==> config.mk <==
export PLATFORM = asap7
export DESIGN_NAME = booth_pp_accumulator
export DESIGN_NICKNAME = d
export VERILOG_FILES = /design/src/rtl/mips8_mul_pkg.sv /design/src/rtl/booth_pp_accumulator.sv
export SDC_FILE = /design/constraint.sdc
export NUM_CORES = 1
export LEC_CHECK = 0
export ABC_AREA = 1
export BUFFER_PORTS_ARGS = -buffer_cell BUFx4_ASAP7_75t_R
export CAP_MARGIN = 20
export CORE_MARGIN = 1.5
export CORE_UTILIZATION = 55
export CORNER = BC
export DETAILED_ROUTE_END_ITERATION = 10
export PLACE_DENSITY = 0.76
export SYNTH_ARGS = -nofsm -noshare
export SYNTH_HDL_FRONTEND = slang
export SYNTH_SLANG_ARGS = --single-unit
==> constraint.sdc <==
# times in ps, capacitances in fF
create_clock -name clk -period 445 [get_ports clk]
set_input_delay 22.25 -clock clk [delete_from_list [all_inputs] [get_ports clk]]
set_output_delay 22.25 -clock clk [all_outputs]
set_load 2 [all_outputs]
==> src/rtl/mips8_mul_pkg.sv <==
// rtl/mips8_mul_pkg.sv - shared sizes, FSM states and weighted-term helper for the Booth PP accumulator
package mips8_mul_pkg;

    localparam int NPP = 4;
    localparam int PPW = 9;
    localparam int PW  = 16;
    localparam int IW  = $clog2(NPP);

    typedef enum logic [1:0] {
        IDLE,
        ACC,
        DONE
    } state_t;

    // The corrected sign bit, not pp[8], is the extension bit of the 10-bit term.
    function automatic logic [PW-1:0] sext_term(
        input logic           sign,
        input logic [PPW-1:0] pp,
        input logic [IW-1:0]  idx
    );
        logic [PW-1:0] w;
        w = {{(PW-PPW){sign}}, pp};
        return w << {idx, 1'b0};
    endfunction

endpackage

==> src/rtl/booth_pp_accumulator.sv <==
// rtl/booth_pp_accumulator.sv - sequential radix-4 Booth partial-product summer; optional PPACC_EARLY_EXIT_EN
module booth_pp_accumulator #(
    parameter int NPP = mips8_mul_pkg::NPP,
    parameter int PPW = mips8_mul_pkg::PPW,
    parameter int PW  = mips8_mul_pkg::PW
) (
    input  logic           clk,
    input  logic           reset,
    input  logic           start,
    input  logic [PPW-1:0] pp0,
    input  logic [PPW-1:0] pp1,
    input  logic [PPW-1:0] pp2,
    input  logic [PPW-1:0] pp3,
    input  logic           sign0,
    input  logic           sign1,
    input  logic           sign2,
    input  logic           sign3,
    output logic           busy,
    output logic           done,
    output logic [PW-1:0]  product
);
    import mips8_mul_pkg::*;

    state_t          state;
    logic [IW-1:0]   idx;
    logic [PW-1:0]   acc;
    logic [PPW-1:0]  pp_q [NPP];
    logic [NPP-1:0]  sign_q;
    logic [PW-1:0]   term;
    logic [PW-1:0]   sum;
    logic            last;

    assign term = sext_term(sign_q[idx], pp_q[idx], idx);
    assign sum  = acc + term;

`ifdef PPACC_EARLY_EXIT_EN
    logic [NPP-1:0] nz;
    logic           rest_zero;

    // Finish on the current add when every later latched term is zero.
    always_comb begin
        nz        = '0;
        rest_zero = 1'b1;
        for (int i = 0; i < NPP; i++) begin
            nz[i] = (|pp_q[i]) | sign_q[i];
        end
        for (int i = 0; i < NPP; i++) begin
            if (i > int'(idx) && nz[i]) begin
                rest_zero = 1'b0;
            end
        end
    end

    assign last = (idx == IW'(NPP-1)) || rest_zero;
`else
    assign last = (idx == IW'(NPP-1));
`endif

    always_ff @(posedge clk) begin
        if (reset) begin
            state   <= IDLE;
            idx     <= '0;
            acc     <= '0;
            product <= '0;
            sign_q  <= '0;
            busy    <= 1'b0;
            done    <= 1'b0;
            for (int i = 0; i < NPP; i++) begin
                pp_q[i] <= '0;
            end
        end else begin
            done <= 1'b0;
            case (state)
                IDLE: begin
                    if (start) begin
                        pp_q[0] <= pp0;
                        pp_q[1] <= pp1;
                        pp_q[2] <= pp2;
                        pp_q[3] <= pp3;
                        sign_q  <= {sign3, sign2, sign1, sign0};
                        acc     <= '0;
                        idx     <= '0;
                        busy    <= 1'b1;
                        state   <= ACC;
                    end
                end
                ACC: begin
                    acc <= sum;
                    if (last) begin
                        product <= sum;
                        done    <= 1'b1;
                        state   <= DONE;
                    end else begin
                        idx <= idx + 1'b1;
                    end
                end
                DONE: begin
                    busy  <= 1'b0;
                    state <= IDLE;
                end
                default: begin
                    busy  <= 1'b0;
                    state <= IDLE;
                end
            endcase
        end
    end

endmodule
# --- Word-level counts from Yosys, hierarchy flattened ---
# Memories as Yosys holds them, arrays and structs flattened. A register that Yosys moved wholly into a read port is not among the register bits.
# Index checks and enable logic that the tools add are counted.
classes:
  shifts: 1
  addsub: 2
  n_lt_le_gt_ge: 1
  bitwise_logic: 5
  n_eq_ne: 5
  mux: 25
  n_reduce_logical: 9
op_table:
  columns: ["operator", "count"]
  rows:
  - ["two-way mux 9 bit", 4]
  - ["one-hot mux 16 bit (2 select lines)", 1]
  - ["adder 16 bit", 1]
  - ["two-way mux 16 bit", 1]
  - ["<< shifter 16 x 3 -> 16 bit", 1]
  - ["two-way mux 2 bit", 6]
  - ["AND reduction 2 bit", 5]
  - ["two-way mux 1 bit", 9]
  - ["one-hot mux 2 bit (2 select lines)", 2]
  - ["inequality test 2 bit (second input constant)", 3]
  - ["OR 1 bit", 4]
  - ["less-than comparator 2 x 3 -> 1 bit (second input constant)", 1]
  - ["AND reduction 3 bit", 1]
  - ["adder 2 x 1 -> 2 bit (second input constant)", 1]
  - ["binary-select mux 1 bit (select 2 bit)", 1]
  - ["equality test 2 x 1 -> 1 bit (second input constant)", 1]
  - ["equality test 2 bit (second input constant)", 1]
  - ["logical NOT 2 bit", 1]
  - ["one-hot mux 1 bit (2 select lines)", 1]
  - ["nonzero test 2 bit", 1]
  - ["OR reduction 2 bit", 1]
  - ["inverter 1 bit", 1]
totals:
  inputBits: 43
  ff_bits: 42
  output_inout_bits: 18
  ram_bits: 36
  elab_cells: 56
  n_memories: 1
mem_list:
  columns: ["name", "words", "width", "rd", "rd_clocked_by_memory_dff", "wr", "line_no", "source"]
  rows:
  - ["pp_q", 4, 9, 1, 1, 4, "booth_pp_accumulator.sv:27", "logic [PPW-1:0] pp_q [NPP];"]

# --- Depth between registers and ports, before layout ---
# Gate-level depths: netlist of run 1.
logic_depth:
  ltp_word: 5
  depth_mapped: 17

# --- Worst setup path after synthesis of run 1 ---
# No wires, ideal clock.
synth_path:
  path_type: "reg-to-reg"
  startpoint: "register (tool-made name)"
  endpoint: "register acc[7]"
  arrival_ps: 275.0
  path_buffers: 1
  t_required_ps: 430.0
  path_stages_with_launch: 15
  synth_period_minus_slack_ps: 290.1
  setup_slack_ps: 154.9
  cell_sequence: "DFFHQNx1 INVx1 BUFx6f OAI21x1 NOR2x1 OAI21x1 NAND3x1 INVx1 FAx1 INVx1 NAND3x1 NAND2x1 XOR2x2 AO21x1 AND2x2"
synth_lines:
  columns: ["element", "line_no", "source"]
  rows:
  - ["end signal, assigned", "booth_pp_accumulator.sv:88", "acc <= sum;"]
  - ["end, declared", "booth_pp_accumulator.sv:26", "logic [PW-1:0] acc;"]

# --- Worst setup path in the final report of run 1 ---
layout_path:
  startpoint: "register idx[0]"
  endpoint: "register product[14]"
layout_between:
  elab_chain_len: 4
  elab_cells_between_ends: 6
  cone_classes: "1 x add/sub; 1 x eq/ne; 1 x shift; 2 x mux; 1 x reduce/logical"
layout_rtl:
  columns: ["element", "line_no", "source"]
  rows:
  - ["start, declared", "booth_pp_accumulator.sv:25", "logic [IW-1:0] idx;"]
  - ["start signal, assigned", "booth_pp_accumulator.sv:94", "idx <= idx + 1'b1;"]
  - ["binary-select mux 1 bit (select 2 bit)", "booth_pp_accumulator.sv:33", "assign term = sext_term(sign_q[idx], pp_q[idx], idx);"]
  - ["two-way mux 1 bit (implied by the code)", "booth_pp_accumulator.sv:33", null]
  - ["<< shifter 16 x 3 -> 16 bit", "mips8_mul_pkg.sv:23", "return w << {idx, 1'b0};"]
  - ["adder 16 bit", "booth_pp_accumulator.sv:34", "assign sum = acc + term;"]
  - ["end signal, assigned", "booth_pp_accumulator.sv:90", "product <= sum;"]
  - ["end, declared", "booth_pp_accumulator.sv:20", "output logic [PW-1:0] product"]
# Several ways; a longest one is shown, not always the timed one. The select of a mux whose other input is x is not followed.
# A chain may end at the register's enable or synchronous reset.

==> results.md, run 1 <==
- # diodes: 0
- Setup Fix Bufs, Post-CTS: 0
- Final period util: 0.791
- Port Buffer Count: 60
- Core ar.: 150 um2
- Slew headroom: 0.462
- Setup_tns: 0 ps
- DRC: 0
- Yosys top cell area share: 0.277
- First-pass GRT wire length: 2.79 mm
- WL M2: 654 um
- P_int: 0.443 mW
- Nets@finish: 884
- Worst Skew: 3.64 ps
- Startpoint Class: flip-flop
- Status: complete, no violations
- Final wirelength: 1.68 mm
- Worst hold slack: 3.58 ps
- Sequential fraction of the synthesis area: 0.277
- Clock Latency Late Sink: 49 ps
- Synth-to-layout area growth: 16.4%
- Placed cell area: 90.4 um2
- Clock share of power: 0.267
- Routed wl M3: 853 um
- Row count: 45
- Max Cap Viol: 0
- Clock sink total: 80
- Grt total ovfl: 0
- Crit Path Max Fanout: 21
- Setup Viol. Count Final: 0
- #FFs+latches synth: 80
- Number of global-route vias before repair: 6041
- Seq pwr share: 0.439
- Syn Inst Count: 716
- Largest net degree at the start of global routing: 41
- Fraction of layout cells with a size suffix above 1: 0.272
- Root Buffer: BUFx4
- CTS buffer count: 9
- Leading cell type in the layout, fill and taps excluded: INVx1
- RSZ-0062 raised after global routing: no
- Max Clk Rate: 2.84 GHz
- Leakage: 59.7 nW
- Switching share of power: 0.351
- Power Density: 6950 mW/mm2
- CP endpoint kind: flip-flop
- Kind of critical path: reg2reg
- Num ports: 61
- Vias per cell: 6.61
- Filler Cell Count: 768
- Cell variety after synth: 28
- Fin. max-slew vios: 0
- P_sw: 0.239 mW
- Drt initial violations: 69
- Overall Power: 0.682 mW
- Commonest non-fill, non-tap cells in the layout: 129 x INVx1, 89 x AOI21x1, 83 x OAI21x1, 81 x BUFx2, 80 x DFFHQNx1
- H-tree levels: 3
- Worst-margin pin slew: 172 ps
- Largest area contributor in the netlist: DFFHQNx1
- Final Hold Vio Count: 0
- Synth area leaders: DFFHQNx1 28%, AOI21x1 12%, OAI21x1 11%
- Fin crit period: 352 ps
- Placer Congestion: 0.586
- Hold_buf cts: 74
- Die X: 15.4 um
- Pre-Repair DR Iteration Count: 4
- Die Y: 15.4 um
- Clk buf depth: 2
- Arr. time, crit path: 393 ps
- Routed via count: 6185
- Worst hold-check path type: in2reg
- Final Instance Area: 98.1 um2
- Syn_nets: 760
- CTS resizes: 0
- Avg WL per Cell: 1.80 um
- CTS tree: built
- Peak supply drop: 2.78 mV
- Comb power frac: 0.294
- M4 wire length: 118 um
- Synthesized area per cell: 0.118 um2
- Ys Warns: 1
- Initial Util: 0.561
- Antenna viol nets, final: 0
- Critical path required time: 486 ps
- Mapped cell area: 84.3 um2
- Clock Pin Slew Worst Setup and Hold Paths: 21 ps
- Global router's overall resource usage: 0.0916
- Die ar.: 237 um2
- HPWL Detailed: 1.31 mm
==> critical path, stage by stage (launching register included) <==
cell	delay, ps
DFFHQNx1	73
INVx6	34
NOR2x2	12
OAI21x1	32
AOI21x1	30
OAI21x1	21
INVx2	7
OAI21x1	20
NAND2x2	19
NOR2x2	14
NAND2x2	10
OAI21x1	17
INVx2	7
AOI21x1	13
NOR2x1	13
AOI21x1	10
==> sequential cells by signal, summed over array words and instances, names as in the netlist, named ones only <==
register / flops
acc: 16
busy: 1
done: 1
idx: 2
pp_q: 36
product: 16
sign_q: 4
state: 2
==> stage by stage <==
stage,util,std cells,worst slack (ps)
after global placement,0.602,839,103
after global routing,0.653,935,82.5
after detailed placement,0.602,839,102
final,0.653,935,92.9
after floorplan,-,716,155
after CTS,0.650,929,101
==> area by class of cell <==
type	instances	area, um2	area share
Tap cell	90	2.62	0.0267
Inverter	135	6.05	0.0617
Clock buffer	11	1.22	0.0125
Sequential cell	80	23.3	0.238
Clock inverter	5	0.671	0.00684
Timing Repair Buffer	148	12.7	0.129
Multi-Input combinational cell	466	51.6	0.526
==> routing by layer <==
layer / GRT usage / up-vias / part of all wire
M6: 0 / 0 / 0
M5: 0.0255 / 0 / 0.034
M4: 0.0251 / 42 / 0.070
M7: 0 / - / 0
M2: 0.202 / 3358 / 0.39
M1: - / 2559 / -
M3: 0.190 / 226 / 0.51
==> path summary, 6_finish.rpt <==
check                                                 to  slack, ps  depth (start not counted)                    start
worst max-delay path            product[14]$_SDFFE_PP0P_         93                         15      idx[0]$_SDFFE_PP0P_
worst min-delay path            pp_q[3][4]$_SDFFCE_PN0P_          4                          3                   pp3[4]
worst max register to register  product[14]$_SDFFE_PP0P_         93                         15      idx[0]$_SDFFE_PP0P_
worst min register to register   product[6]$_SDFFE_PP0P_         45                          2  product[6]$_SDFFE_PP0P_
==> power groups by stage <==
stage | registers (mW) | clock network (mW) | logic [mW]
after global placement | 0.310 | 0 | 0.183
after floorplan | 0.307 | 0 | 0.165
after CTS | 0.300 | 0.182 | 0.199
final | 0.299 | 0.182 | 0.201
after detailed placement | 0.310 | 0 | 0.185
after global routing | 0.300 | 0.190 | 0.210
==> cell usage after synthesis <==
library cell / instances
OAI21x1: 83
OR2x2: 1
NAND3x1: 12
NAND2x1: 60
NOR2x1: 72
BUFx3: 5
NAND2x2: 5
OA21x2: 9
BUFx4f: 4
INVx2: 5
XOR2x2: 11
AOI21x1: 89
FAx1: 1
INVx1: 129
AO21x1: 22
XNOR2x2: 2
AND3x1: 9
AO22x1: 40
NOR3x1: 11
INVx6: 1
NOR2x2: 8
BUFx2: 18
AND2x2: 24
AOI211x1: 3
OAI22x1: 1
DFFHQNx1: 80
AO32x1: 3
BUFx6f: 8
==> cells by family after synthesis <==
family / synth area share
xor+xnor: 0.0247
compound gates: 0.346
simple gates: 0.238
fa+ha+maj: 0.00242
flops: 0.277
buf+inv: 0.112
No activity file was read; power rests on OpenSTA's default activity.
==> run 2, diff against run 1 <==
ABC_AREA = 0   (was 1)
PLACE_DENSITY = 0.77   (was 0.76)
clock period = 350 ps   (was 445 ps; I/O delays follow)
==> run 2 against run 1 <==
  * Via count down 11%
  * Design area down 12%
  * Non-clock buffer count down 22
  * Clock power up 68%
  * Final cell count down 18%
  * Register-to-register slack worse by 85 ps
  * Combinational power up 58%
  * Fmax up 3.0%
  * Global-route usage down 0.52 points
  * Synthesized cell count down 19%
==> results.md, run 2 <==
- Biggest regs: pp_q: 36 flops, acc: 16 flops, product: 16 flops
- Die X: 14.6 um
- Largest net degree at the start of global routing: 54
- R2R setup slack: 8 ps
- Hold_sp: sign0
- Fraction of registers with async set/reset: 0
- Critical path required time: 390 ps
- Slack of the critical path: 8.31 ps
- Fin crit period: 342 ps
- Setup WS pre-CTS: 2.77 ps
- Max reg flops: 36
- Clock sink total: 80
- Sequential fraction of the synthesis area: 0.317
- Synth-to-layout area growth: 17.6%
- Grt total ovfl: 0
- Commonest non-fill, non-tap cells in the layout: 79 x DFFHQNx1, 74 x OA211x2, 69 x BUFx4, 64 x NAND2x1, 57 x INVx1
- Power Density: 11700 mW/mm2
- Final Instance Area: 86.6 um2
- Drt initial violations: 191
- Largest area contributor in the netlist: DFFHQNx1
- First-pass GRT wire length: 2.36 mm
- Die Y: 14.6 um
- CTS tree: built
- DRC: 0
- Final wirelength: 1.50 mm
- R2r worst-path depth: 15
- Setup_tns: 0 ps
- Arr. time, crit path: 382 ps
- Yosys top cell area share: 0.317
- Clock Latency Late Sink: 49 ps
- Switching share of power: 0.302
- P_int: 0.708 mW
- Setup Viol. Count Final: 0
- Fin. max-slew vios: 0
- H-tree levels: 3
- Root Buffer: BUFx4
- Nets@finish: 723
- Status: complete, no violations
- Compound-Gate Fraction of Synth Area: 0.282
- CP endpoint kind: flip-flop
- Reg area: 23.3 um2
- Pre-Repair DR Iteration Count: 4
- Filler Cell Count: 708
- Comb power frac: 0.314
- Vias per cell: 7.15
- Leakage: 59.8 nW
- Global router's overall resource usage: 0.0864
- Slew headroom: 0.513
- Clock share of power: 0.301
- Synth top cells by count: 80 x DFFHQNx1, 74 x OA211x2, 65 x NAND2x1
- Initial Util: 0.562
- # diodes: 0
- Avg WL per Cell: 1.95 um
- Max Cap Viol: 0
- Multi-input gate area: 44.4 um2
- Placed cell area: 80.4 um2
- Peak supply drop: 4.55 mV
- Core ar.: 131 um2
- Final Hold Vio Count: 0
- P_sw: 0.307 mW
- Seq pwr share: 0.386
- Routed via count: 5493
- Antenna viol nets, final: 0
- Startpoint Class: flip-flop
- Syn_nets: 623
- Largest family of logic cells by synthesized area: compound AO/OA/AOI/OAI gates
- Row count: 42
- XOR/XNOR Fraction of Synth Area: 0.0574
- Leading cell type in the layout, fill and taps excluded: DFFHQNx1
- Number of global-route vias before repair: 5004
- Crit path to: product[11]$_SDFFE_PP0P_
- Post-synthesis simple-gate area fraction: 0.240
- Cell variety after synth: 43
- Most common cell in the netlist: DFFHQNx1
- Mapped cell area: 73.6 um2
- Ys Warns: 1
- Synthesized area per cell: 0.127 um2
- Final period util: 0.976
- Placer Congestion: 0.587
- Fraction of layout cells with a size suffix above 1: 0.494
- Max Clk Rate: 2.93 GHz
- Clock Pin Slew Worst Setup and Hold Paths: 20 ps
- Clk buf depth: 2
- CTS buffer count: 9
- Overall Power: 1.01 mW
- Reg2Reg Capture Point: product[11]$_SDFFE_PP0P_
- Syn Inst Count: 579
- Primary FF master, synth: DFFHQNx1
- Synth area leaders: DFFHQNx1 32%, OA211x2 12%, NAND2x1 7.7%
- Die ar.: 212 um2
- Worst Skew: 3.09 ps
- Most flops, register: pp_q
- Adder-Cell Fraction of Synth Area: 0.0224
- Crit Path Max Fanout: 5
- Worst-margin pin slew: 156 ps
- Port Buffer Count: 60
- Worst hold-check path type: in2reg
- #FFs+latches synth: 80
- HPWL Detailed: 1.12 mm
- RSZ-0062 raised after global routing: no
- Kind of critical path: reg2reg
- Num ports: 61
[run 2: cell types whose count changed after synthesis, moves of 13 or more]
cell	delta
NOR2x1	-54
OA211x2	+74
OAI21x1	-79
BUFx2	+13
AOI21x1	-77
OR3x1	+16
OR2x2	+14
INVx1	-72
AO21x1	+16
AO22x1	-40
XNOR2x2	+18
[run 2: per-layer routing]
layer / vias to the layer above / GRT usage / routed length, um / part of all wire
M6: 0 / 0 / 0 / 0
M7: - / 0 / 0 / 0
M5: 0 / 0.0349 / 72 / 0.048
M1: 2201 / - / - / -
M4: 61 / 0.0231 / 111 / 0.074
M2: 2952 / 0.192 / 586 / 0.39
M3: 279 / 0.171 / 726 / 0.49
[run 2: power groups by stage]
stage	Combinational [mW]	Sequential [mW]	Clock, mW
2_1_floorplan	0.269	0.400	0
3_3_place_gp	0.302	0.404	0
3_5_place_dp	0.304	0.404	0
4_1_cts	0.316	0.391	0.306
5_1_grt	0.331	0.392	0.319
6_report	0.318	0.391	0.305
[run 2: per-stage QoR]
step                utilization  std cells  hold WS, ps
floorplan                     -        579         28.6
global placement          0.614        701         38.4
detailed placement        0.614        701         38.6
CTS                       0.656        759        0.243
global route              0.661        768       0.0458
finish                    0.661        768         3.76
[run 2: worst min-delay path by stage]
stage               depth (start not counted)  slack, ps                       end
floorplan                                   1         29  pp_q[0][0]$_SDFFCE_PN0P_
global placement                            1         38      acc[12]$_SDFFE_PP0P_
detailed placement                          1         39      acc[12]$_SDFFE_PP0P_
CTS                                         4        0.2  product[10]$_SDFFE_PP0P_
global route                                3       0.05  pp_q[1][3]$_SDFFCE_PN0P_
finish                                      3          4    sign_q[0]$_SDFFE_PP0P_
[run 2: repair_timing]
item	4_1_cts	5_1_grt
setup buffers	0	1
endpoints found under the hold margin	49	6
setup endpoints to repair	0	2
hold buffers	42	6
resized for setup	0	1
[run 2: logic make-up (layout without fill, tap and decap cells)]
kind of cell	Yosys count	in the layout
AND/OR/NAND/NOR	187	187
AO/OA/AOI/OAI	178	178
buffers and inverters	96	201
flip-flops	80	80
XOR/XNOR	26	26
adder cells (fa/ha/maj)	12	12
[run 2: final cells by class]
type	instances	share of cell area
Sequential cell	80	0.269
Clock inverter	3	0.00337
Clock buffer	13	0.0247
Timing Repair Buffer	126	0.131
Tap cell	84	0.0283
Multi-Input combinational cell	403	0.513
Inverter	59	0.0303
[run 2: worst max-delay path: stages, from the launching register on]
cell and delay, ps:
DFFHQNx1 46, BUFx6f 18, NAND2x1 6, OA211x2 32
OA21x2 21, MAJx2 22, AND2x4 14, FAx1 20
INVx1 11, MAJx2 22, MAJx2 23, AO221x1 25
AO21x2 21, XOR2x1 20, NAND2x1 9, OA211x2 22
==> run 3, diff against run 2 <==
CORE_ASPECT_RATIO = 1.2   (was unset)
CORE_MARGIN = unset   (was 1.5)
==> run 3 against run 2 <==
  * Clock skew rose by 0.28 ps
  * Critical endpoint unchanged
  * Via count fell by 1.2%
  * Critical path type unchanged
  * Non-clock buffer count rose by 2
  * Die area fell by 13%
  * Global-route usage rose by 1.2 points
  * Wire length fell by 1.7%
  * Sequential power barely moved
==> results.md, run 3 (same netlist as run 2, synthesis figures left out) <==
- Status: complete, no violations
- Root Buffer: BUFx4
- CTS tree: built
- Routed via count: 5425
- Row count: 46
- Startpoint Class: flip-flop
- Setup_tns: 0 ps
- Avg WL per Cell: 1.89 um
- Num ports: 61
- Pre-Repair DR Iteration Count: 4
- Fraction of layout cells with a size suffix above 1: 0.493
- # diodes: 0
- Max Clk Rate: 2.91 GHz
- Largest net degree at the start of global routing: 61
- Kind of critical path: reg2reg
- Clock Pin Slew Worst Setup and Hold Paths: 20 ps
- Biggest regs: pp_q: 36 flops, acc: 16 flops, product: 16 flops
- Peak supply drop: 5.10 mV
- Die ar.: 184 um2
- Setup Viol. Count Final: 0
- Most flops, register: pp_q
- Grt total ovfl: 0
- HPWL Detailed: 1.11 mm
- Crit Path Max Fanout: 8
- CTS buffer count: 9
- Final period util: 0.981
- Die Y: 14.7 um
- Final wirelength: 1.47 mm
- Port Buffer Count: 60
- Critical path required time: 389 ps
- DRC: 0
- Leakage: 60.6 nW
- Initial Util: 0.563
- P_int: 0.674 mW
- Comb power frac: 0.332
- Clk buf depth: 2
- Commonest non-fill, non-tap cells in the layout: 80 x DFFHQNx1, 74 x OA211x2, 69 x BUFx4, 64 x NAND2x1, 57 x INVx1
- Seq pwr share: 0.401
- Clock Latency Late Sink: 48 ps
- Die X: 12.6 um
- Filler Cell Count: 645
- Arr. time, crit path: 382 ps
- Clock sink total: 80
- CP endpoint kind: flip-flop
- First-pass GRT wire length: 2.36 mm
- Fin. max-slew vios: 0
- Max reg flops: 36
- Slew headroom: 0.532
- Number of global-route vias before repair: 5152
- H-tree levels: 3
- Core ar.: 131 um2
- Clock share of power: 0.267
- Global router's overall resource usage: 0.0983
- Switching share of power: 0.308
- Placer Congestion: 0.582
- Vias per cell: 6.98
- Fin crit period: 343 ps
- Nets@finish: 725
- Worst Skew: 3.38 ps
- Worst-margin pin slew: 150 ps
- Worst hold-check path type: in2reg
- Power Density: 11200 mW/mm2
- Leading cell type in the layout, fill and taps excluded: DFFHQNx1
- Max Cap Viol: 0
- Core Util, Final: 0.664
- P_sw: 0.300 mW
- Drt initial violations: 83
- Synth-to-layout area growth: 18.0%
- Final Hold Vio Count: 0
- Antenna viol nets, final: 0
==> run 3: changes by cell type in the layout (fill, tap and decap cells not counted), sizes merged <==
cell / delta
INV: -1
BUF: +2
==> run 3: per-stage QoR <==
| step | instance area (um2) | hold slack, ps | worst slack, ps | instances | total power [mW] |
|---|---|---|---|---|---|
| after floorplan | 73.7 | 28.6 | -4.38 | 579 | 0.669 |
| after global placement | 80.9 | 38.4 | 9.37 | 711 | 0.709 |
| after detailed placement | 80.9 | 38.4 | 5.41 | 711 | 0.712 |
| after CTS | 86.0 | 2.59 | 6.05 | 769 | 0.972 |
| after global routing | 86.9 | 1.03 | -1.88 | 777 | 0.998 |
| final | 86.9 | 4.30 | 6.74 | 777 | 0.974 |
==> run 3: worst paths after layout <==
path / slack (ps) / from / endpoint / depth (start not counted)
hold reg to reg: 39 / acc[10]$_SDFFE_PP0P_ / acc[10]$_SDFFE_PP0P_ / 1
setup reg to reg: 7 / flip-flop / product[11]$_SDFFE_PP0P_ / 15
hold / removal: 4 / pp2[2] / pp_q[2][2]$_SDFFCE_PN0P_ / 3
setup / recovery: 7 / flip-flop / product[11]$_SDFFE_PP0P_ / 15
==> run 3: area by class of cell <==
| class | instances | area (um2) | area share |
|---|---|---|---|
| clock buffers | 13 | 1.78 | 0.0205 |
| well taps | 92 | 2.68 | 0.0309 |
| clock inverters | 2 | 0.219 | 0.00252 |
| multi-input cells | 403 | 44.4 | 0.511 |
| inverters | 59 | 2.62 | 0.0302 |
| repair buffers | 128 | 11.8 | 0.136 |
| flip-flops and latches | 80 | 23.3 | 0.269 |
==> run 3: power groups by stage <==
| stage | clock network, mW | registers [mW] | logic [mW] |
|---|---|---|---|
| after floorplan | 0 | 0.400 | 0.269 |
| after global placement | 0 | 0.404 | 0.306 |
| after detailed placement | 0 | 0.404 | 0.308 |
| after CTS | 0.262 | 0.391 | 0.319 |
| after global routing | 0.272 | 0.392 | 0.335 |
| final | 0.260 | 0.391 | 0.323 |
==> run 3: critical path, cell delays in order, from the launching register on <==
cell	delay, ps
DFFHQNx1	39
BUFx6f	18
BUFx6f	15
OA211x2	27
OA21x2	22
MAJx2	23
AND2x4	14
FAx1	19
INVx1	11
MAJx2	22
MAJx2	23
AO221x1	25
AO21x2	22
XOR2x1	20
NAND2x1	9
OA211x2	22
==> run 3: per-layer routing <==
metal,wire [um],up-vias,GRT usage
M1,-,2204,-
M6,0,0,0
M7,0,-,0
M2,531,2957,0.191
M5,49,0,0.0313
M3,801,215,0.222
M4,87,49,0.0284
==> run 3: what timing repair did <==
item | in CTS | in global routing
gates resized for setup | 0 | 4
setup buffers | 0 | 8
hold buffers | 43 | 0
endpoints found under the setup margin | 0 | 2
hold endpoints to repair | 48 | 0
